<file path="src/rtl/irq_pending_latch_pkg.sv">
// rtl/irq_pending_latch_pkg.sv - shared constants for the interrupt pending latch and its encoder
package irq_pending_latch_pkg;

  localparam int N_IRQ  = 4;
  localparam int IRQ_IW = 2;

  localparam logic [N_IRQ-1:0] IRQ_VEC_RST = '0;

endpackage

</file>
<file path="src/rtl/irq_pending_latch_sync_edge_det.sv">
// rtl/irq_pending_latch_sync_edge_det.sv - per-line synchroniser and rising-edge detector
module sync_edge_det #(
  parameter int SYNC_STAGES = 2
) (
  input  logic clk,
  input  logic rst_n,
  input  logic din,
  output logic rise
);

  logic [SYNC_STAGES-1:0] sync;
  logic                   prev;

  // Shift the raw level through the synchroniser and remember the last stage's previous value
  always_ff @(posedge clk or negedge rst_n) begin
    if (!rst_n) begin
      sync <= '0;
      prev <= 1'b0;
    end else begin
      sync <= {sync[SYNC_STAGES-2:0], din};
      prev <= sync[SYNC_STAGES-1];
    end
  end

  // prev resets to 0, so a line already high at reset release yields exactly one rise
  assign rise = sync[SYNC_STAGES-1] & ~prev;

endmodule

</file>
<file path="src/rtl/irq_pending_latch.sv">
// rtl/irq_pending_latch.sv - sticky pending bits with mask, ack and overflow for the priority encoder
module irq_pending_latch
  import irq_pending_latch_pkg::*;
#(
  parameter  int N           = N_IRQ,
  parameter  int SYNC_STAGES = 2,
  localparam int IW          = $clog2(N)
) (
  input  logic          clk,
  input  logic          rst_n,
  input  logic [N-1:0]  req_in,
  input  logic [N-1:0]  mask,
  input  logic          ack_valid,
  input  logic [IW-1:0] ack_idx,
  output logic [N-1:0]  pend_out,
  output logic          irq,
  output logic          ack_err,
  output logic [N-1:0]  ovf,
  input  logic          ovf_clr
);

  logic [N-1:0] rise;
  logic [N-1:0] pending;
  logic [N-1:0] clr;
  logic [N-1:0] pending_n;
  logic [N-1:0] ovf_set;
  logic [N-1:0] visible_n;

  for (genvar i = 0; i < N; i++) begin : g_sync
    sync_edge_det #(
      .SYNC_STAGES(SYNC_STAGES)
    ) u_sync (
      .clk  (clk),
      .rst_n(rst_n),
      .din  (req_in[i]),
      .rise (rise[i])
    );
  end

  // Decode an accepted ack into a one-hot clear; only bits visible on pend_out may be cleared
  always_comb begin
    clr = IRQ_VEC_RST;
    if (ack_valid && pend_out[ack_idx]) begin
      clr[ack_idx] = 1'b1;
    end
  end

  // A fresh edge always wins over a clear on the same bit; overflow only when nothing consumed the old event
  always_comb begin
    pending_n = rise | (pending & ~clr);
    ovf_set   = rise & pending & ~clr;
    // The ack takes effect on pend_out immediately, unless a new event on that bit keeps it alive
    visible_n = pending & ~(clr & ~rise) & ~mask;
  end

  // Pending, overflow and the registered encoder-facing outputs
  always_ff @(posedge clk or negedge rst_n) begin
    if (!rst_n) begin
      pending  <= IRQ_VEC_RST;
      ovf      <= IRQ_VEC_RST;
      pend_out <= IRQ_VEC_RST;
      irq      <= 1'b0;
      ack_err  <= 1'b0;
    end else begin
      pending  <= pending_n;
      ovf      <= (ovf & ~{N{ovf_clr}}) | ovf_set;
      pend_out <= visible_n;
      irq      <= |visible_n;
      ack_err  <= ack_valid & ~pend_out[ack_idx];
    end
  end

endmodule

</file>
<file path="config.mk">
export PLATFORM = asap7
export DESIGN_NAME = irq_pending_latch
export DESIGN_NICKNAME = d
export VERILOG_FILES = /design/src/rtl/irq_pending_latch_pkg.sv /design/src/rtl/irq_pending_latch_sync_edge_det.sv /design/src/rtl/irq_pending_latch.sv
export SDC_FILE = /design/constraint.sdc
export NUM_CORES = 1
export LEC_CHECK = 0
export ABC_CLOCK_PERIOD_IN_PS = 510
export BUFFER_PORTS_ARGS = -buffer_cell BUFx2_ASAP7_75t_R
export CORE_MARGIN = 2
export CORE_UTILIZATION = 39
export CORNER = TC
export DETAILED_ROUTE_END_ITERATION = 16
export GPL_TIMING_DRIVEN = 1
export PLACE_DENSITY = 0.58
export SLEW_MARGIN = 20
export SYNTH_ARGS = -nofsm -noshare
export SYNTH_HDL_FRONTEND = slang
export SYNTH_SLANG_ARGS = --single-unit
</file>
<file path="constraint.sdc">
# times in ps, capacitances in fF
create_clock -name clk -period 510 [get_ports clk]
set_input_delay 76.5 -clock clk [delete_from_list [all_inputs] [get_ports clk]]
set_output_delay 76.5 -clock clk [all_outputs]
set_load 1 [all_outputs]
</file>
## Yosys cells after proc, flatten, opt, wreduce, memory -nomap -nowiden

Cells that the tools add are included.

- Order comparisons: 2
- $add $sub $neg: 0
- Equality and inequality tests: 0
- Reduce and logical (&&, ||, !) cells: 3
- Divide/modulo/power cells: 0
- Multiplexer cells: 5
- Bitwise logic cells: 24
- Shift-type cells: 0
- Multiply operators: 0

Operators with widths:

| operator | count |
|---|---|
| 4-bit AND | 7 |
| 4-bit NOT | 5 |
| 4-bit bitwise OR | 2 |
| 1-bit AND | 5 |
| 1-bit NOT | 5 |
| 4-bit two-way mux | 1 |
| 4-bit OR reduction | 1 |
| 2-bit by 3-bit less-than comparator with 1-bit output, second input constant | 1 |
| 1-bit binary-select mux with 2-bit select | 1 |
| 1-bit demux with 2-bit select | 1 |
| 2-bit by 1-bit >= comparator with 1-bit output, second input constant | 1 |
| 1-bit logical AND | 2 |
| 1-bit two-way mux | 2 |

- Memories kept: 0
- Latch bits: 0
- Bits in writable memories: 0
- ROM bits: 0
- Output and inout bits: 10
- Register bits: 26
- Logic and storage cells: 47
- Input port bits: 14

## Depth between registers and ports, before layout

- Depth after elaboration: 10
- Gate-level depth with buffers: 5
- Depth with buffers taken out: 4

## Cells and area by module

A second synthesis with hierarchy kept.

- Cell total of the unflattened synthesis: 92
- Area, all modules: 15.047 µm²

By module, submodules not included:

| module | cells each | area an instance (µm²) | seq. area each (µm²) | times used |
|---|---|---|---|---|
| irq_pending_latch | 64 | 9.215 | 5.307 | 1 |
| sync_edge_det | 7 | 1.458 | 1.137 | 4 |

## Worst setup path after synthesis

OpenSTA, ideal clock, no wires.

- Kind: input to register
- Start: input ack_valid
- End: register irq
- Library setup time: 8.5 ps
- Stages: 5
- Data arrival time: 209.1 ps
- Required time: 501.5 ps
- Slack: 292.4 ps
- Path buffers: 1
- Cells stage by stage: INVx1 > OR4x1 > OA211x2 > BUFx6f > OR4x1

- Word-level cells in the longest chain between the ends: 7

Ends and longest elaborated chain:

| element | RTL line | source |
|---|---|---|
| start: declaration | irq_pending_latch.sv:13 | `input logic ack_valid,` |
| 1-bit logical AND | irq_pending_latch.sv:43 | `if (ack_valid && pend_out[ack_idx]) begin` |
| 4-bit two-way mux | irq_pending_latch.sv:43 |  |
| 4-bit AND | irq_pending_latch.sv:53 | `visible_n = pending & ~(clr & ~rise) & ~mask;` |
| 4-bit NOT | irq_pending_latch.sv:53 |  |
| 4-bit AND (2 in series) | irq_pending_latch.sv:53 |  |
| net visible_n[0] | irq_pending_latch.sv:27 | `logic [N-1:0] visible_n;` |
| 4-bit OR reduction | irq_pending_latch.sv:68 | `irq <= \|visible_n;` |
| end signal: assignment | irq_pending_latch.sv:68 |  |
| end: declaration | irq_pending_latch.sv:16 | `output logic irq,` |

The timed path passes the listed nets, and every way through them passes these cells.

## Final worst setup path

- Start: register pend_out[3]
- End: output pend_out[3]

RTL lines:

| element | RTL line | source |
|---|---|---|
| start: declaration | irq_pending_latch.sv:15 | `output logic [N-1:0] pend_out,` |
| start signal: assignment | irq_pending_latch.sv:67 | `pend_out <= visible_n;` |

No word-level cell between the ends.

==> results.md <==
- Status: finished clean
- Global Route M2 Usage: 6.34%
- M3 Use GR: 5.39%
- Final Util: 54.8%
- Vias: 834
- Placed instance count: 171
- Largest family of logic cells by synthesized area: compound AO/OA/AOI/OAI gates
- Fraction of registers with async set/reset: 100%
- CP max FO: 2
- Largest net degree at the start of global routing: 27
- RSZ-0062 raised after global routing: no
- Area Overhead vs Synth: 29.5%
- Final #Nets: 148
- Final Non-Filler Cells: 175
- Yosys cell types: 19
- H-tree depth: 1
- Mapped Area: 14.4 sq um
- Routed wire length: 232 um
- Maximum Capacitance Violations: 0
- Wirelength per Cell: 1.33 um
- Most frequent cell after synthesis: DFFASRHQNx1
- Synth top area share: 68.6%
- Worst endpoint data arrival time: 160 ps
- Synth cell count leaders: DFFASRHQNx1, INVx1, NAND2x1
- Hold Crit Class: primary input to flip-flop
- Hold buffer count at CTS: 0
- Row Count: 21
- Busiest layer in global routing: M2
- M2 Routed Length: 95 um
- Crit Path Class: flip-flop to output port
- Switching fraction of total power: 28.4%
- FILL cells: 199
- First-iteration detailed-routing DRC count: 21
- Adder-cell share of the synthesized area: 0%
- Initial Util: 42.3%
- CP endpoint kind: output port
- Clock tree buffer depth: 2
- Fin crit share: 46.3%
- Final Hold Vio Count: 0
- Critical Path RT: 434 ps
- Clock network fraction of design power: 29.4%
- Share of layout cells above drive strength 1: 28.6%
- Gr usage total: 2.95%
- Antenna Cells: 0
- Post-synthesis xor/xnor area fraction: 0%
- Root Buffer: BUFx2
- Max Clock Skew: 4.16 ps
- Fmax: 4.24 GHz
- Hold slack: 18.5 ps
- Residual DRC: 0
- Io pins: 24
- Die boundary height: 10.1 um
- Core Area: 34.0 sq um
- Routability cong.: 0.502
- Vias in the first global route: 855
- Worst IR Drop VDD: 0.00155 V
- Clk pin slew, worst setup/hold paths: 42 ps
- Leakage Power: 9.97 nW
- Routed Antenna Nets: 0
- M4 WL: 18 um
- Grt ovf: 0
- Die Wd: 10.1 um
- Synth Flop Type: DFFASRHQNx1
- Sw Pwr: 0.0289 mW
- TritonCTS Buffers: 3
- Worst-Margin Slew: 115 ps
- TNS Setup: 0 ps
- Compound-Gate Fraction of Synth Area: 11.8%
- Synth area leader: DFFASRHQNx1
- Pre-Repair DR Iteration Count: 2
- Pwr dens: 5470 nW/um^2
- CTS Sinks: 26
- Postcts setup bufs: 0
- Slew Limit Headroom: 64.0%
- First-pass GRT wire length: 385 um
- YS warnings: 1
- Startpoint type of the worst setup path: flip-flop
- Post-CTS Resized: 0
- M3 WL: 104 um
- M4 Track Usage GR: 1.37%
- Hpwl dp: 186 um
- Syn_area_per_cell: 0.175 sq um
- Mapped Cells: 82
- Share of power burned in registers: 54.7%
- Sequential-to-total area share from yosys stat: 68.6%
- Fin crit period: 236 ps
- TritonCTS clock tree: done
- Synth top area cells: DFFASRHQNx1, INVx1, AOI211x1, NAND2x1, OA211x2
- Full die area: 101 sq um
- Fin. max-slew vios: 0
- Final setup violation count: 0
- #FFs+latches synth: 26
- Port buffer count: 23
- Skew-Pair Late Insertion Delay: 50 ps
- Internal Power: 0.0730 mW
- Logic gate share of total power: 16.0%
- Post-synthesis simple-gate area fraction: 10.3%
- Avg Vias per Cell: 4.77
-- cells by family (layout without fill, tap and decap cells) --
logic type	count (synthesis)	after routing
compound gates	13	13
buf+inv	26	52
flops	26	26
other cells	1	26
simple gates	16	16
-- layer usage --
| metal | vias to the layer above | part of all wire, % |
|---|---|---|
| M4 | 14 | 7.8 |
| M3 | 31 | 45 |
| M5 | 0 | 6.0 |
| M6 | 0 | 0 |
| M2 | 461 | 41 |
| M7 | - | 0 |
| M1 | 328 | - |
-- cell usage in the layout (no fill, tap or decap) --
cell,Yosys,layout
BUFx2,0,26
AND2x2,2,2
INVx1,22,22
OR4x1,2,2
INVx2,2,2
OA211x2,3,3
AND4x1,2,2
OAI22x1,2,2
BUFx8,0,1
NAND2x1,6,6
AND4x2,1,1
INVx3,1,1
DFFASRHQNx1,26,26
AOI211x1,3,3
OR3x1,1,1
TIEHIx1,1,26
AO32x1,1,1
AO21x1,2,2
OR2x2,2,2
OAI21x1,2,2
-- registers in the layout (all words and copies together), names as in the netlist --
name                count
pend_out                4
pending                 4
irq                     1
ovf                     4
ack_err                 1
g_sync.u_sync.sync      8
g_sync.u_sync.prev      4
-- area by class of cell --
type                    count  area (sq um)  area share (%)
multi-input cells          29          3.18            17.1
clock buffers               4         0.394            2.11
flip-flops and latches     26          9.86            52.9
repair buffers             23          1.68            9.01
well taps                  42          1.22            6.58
inverters                  25          1.15            6.19
tie cells                  26          1.14            6.11
-- worst max-delay path: stages (launching register included) --
cell         delay [ps]
DFFASRHQNx1          78
INVx3                12
BUFx2                20
-- path summary, 6_finish.rpt --
kind | startpoint | endpoint | slack, ps | depth (start not counted)
hold reg to reg | g_sync[3].u_sync.sync[0]$_DFF_PN0_ | g_sync[3].u_sync.sync[1]$_DFF_PN0_ | 45 | 1
max in group asynchronous | rst_n | g_sync[2].u_sync.sync[1]$_DFF_PN0_ | 445 | 1
setup reg to reg | pend_out[3]$_DFF_PN0_ | irq$_DFF_PN0_ | 309 | 4
hold / removal | req_in[1] | g_sync[1].u_sync.sync[0]$_DFF_PN0_ | 19 | 1
min in group asynchronous | rst_n | pending[2]$_DFF_PN0_ | 34 | 1
setup / recovery | pend_out[3]$_DFF_PN0_ | pend_out[3] | 274 | 2
-- through the flow --
| stage | total power [mW] | cell area [sq um] | setup WS [ps] |
|---|---|---|---|
| 4_1_cts | 0.103 | 18.6 | 272 |
| 3_5_place_dp | 0.0740 | 18.2 | 280 |
| 3_3_place_gp | 0.0738 | 18.2 | 281 |
| 2_1_floorplan | 0.0672 | 15.5 | 292 |
| 6_report | 0.102 | 18.6 | 274 |
| 5_1_grt | 0.106 | 18.6 | 266 |
-- power by group through the flow --
stage | sequential [mW] | combinational [mW] | clock [mW]
2_1_floorplan | 0.0572 | 0.0100 | 0
3_3_place_gp | 0.0574 | 0.0164 | 0
4_1_cts | 0.0557 | 0.0166 | 0.0306
3_5_place_dp | 0.0575 | 0.0165 | 0
5_1_grt | 0.0559 | 0.0175 | 0.0328
6_report | 0.0557 | 0.0163 | 0.0299
(Power assumes the default switching activity.)
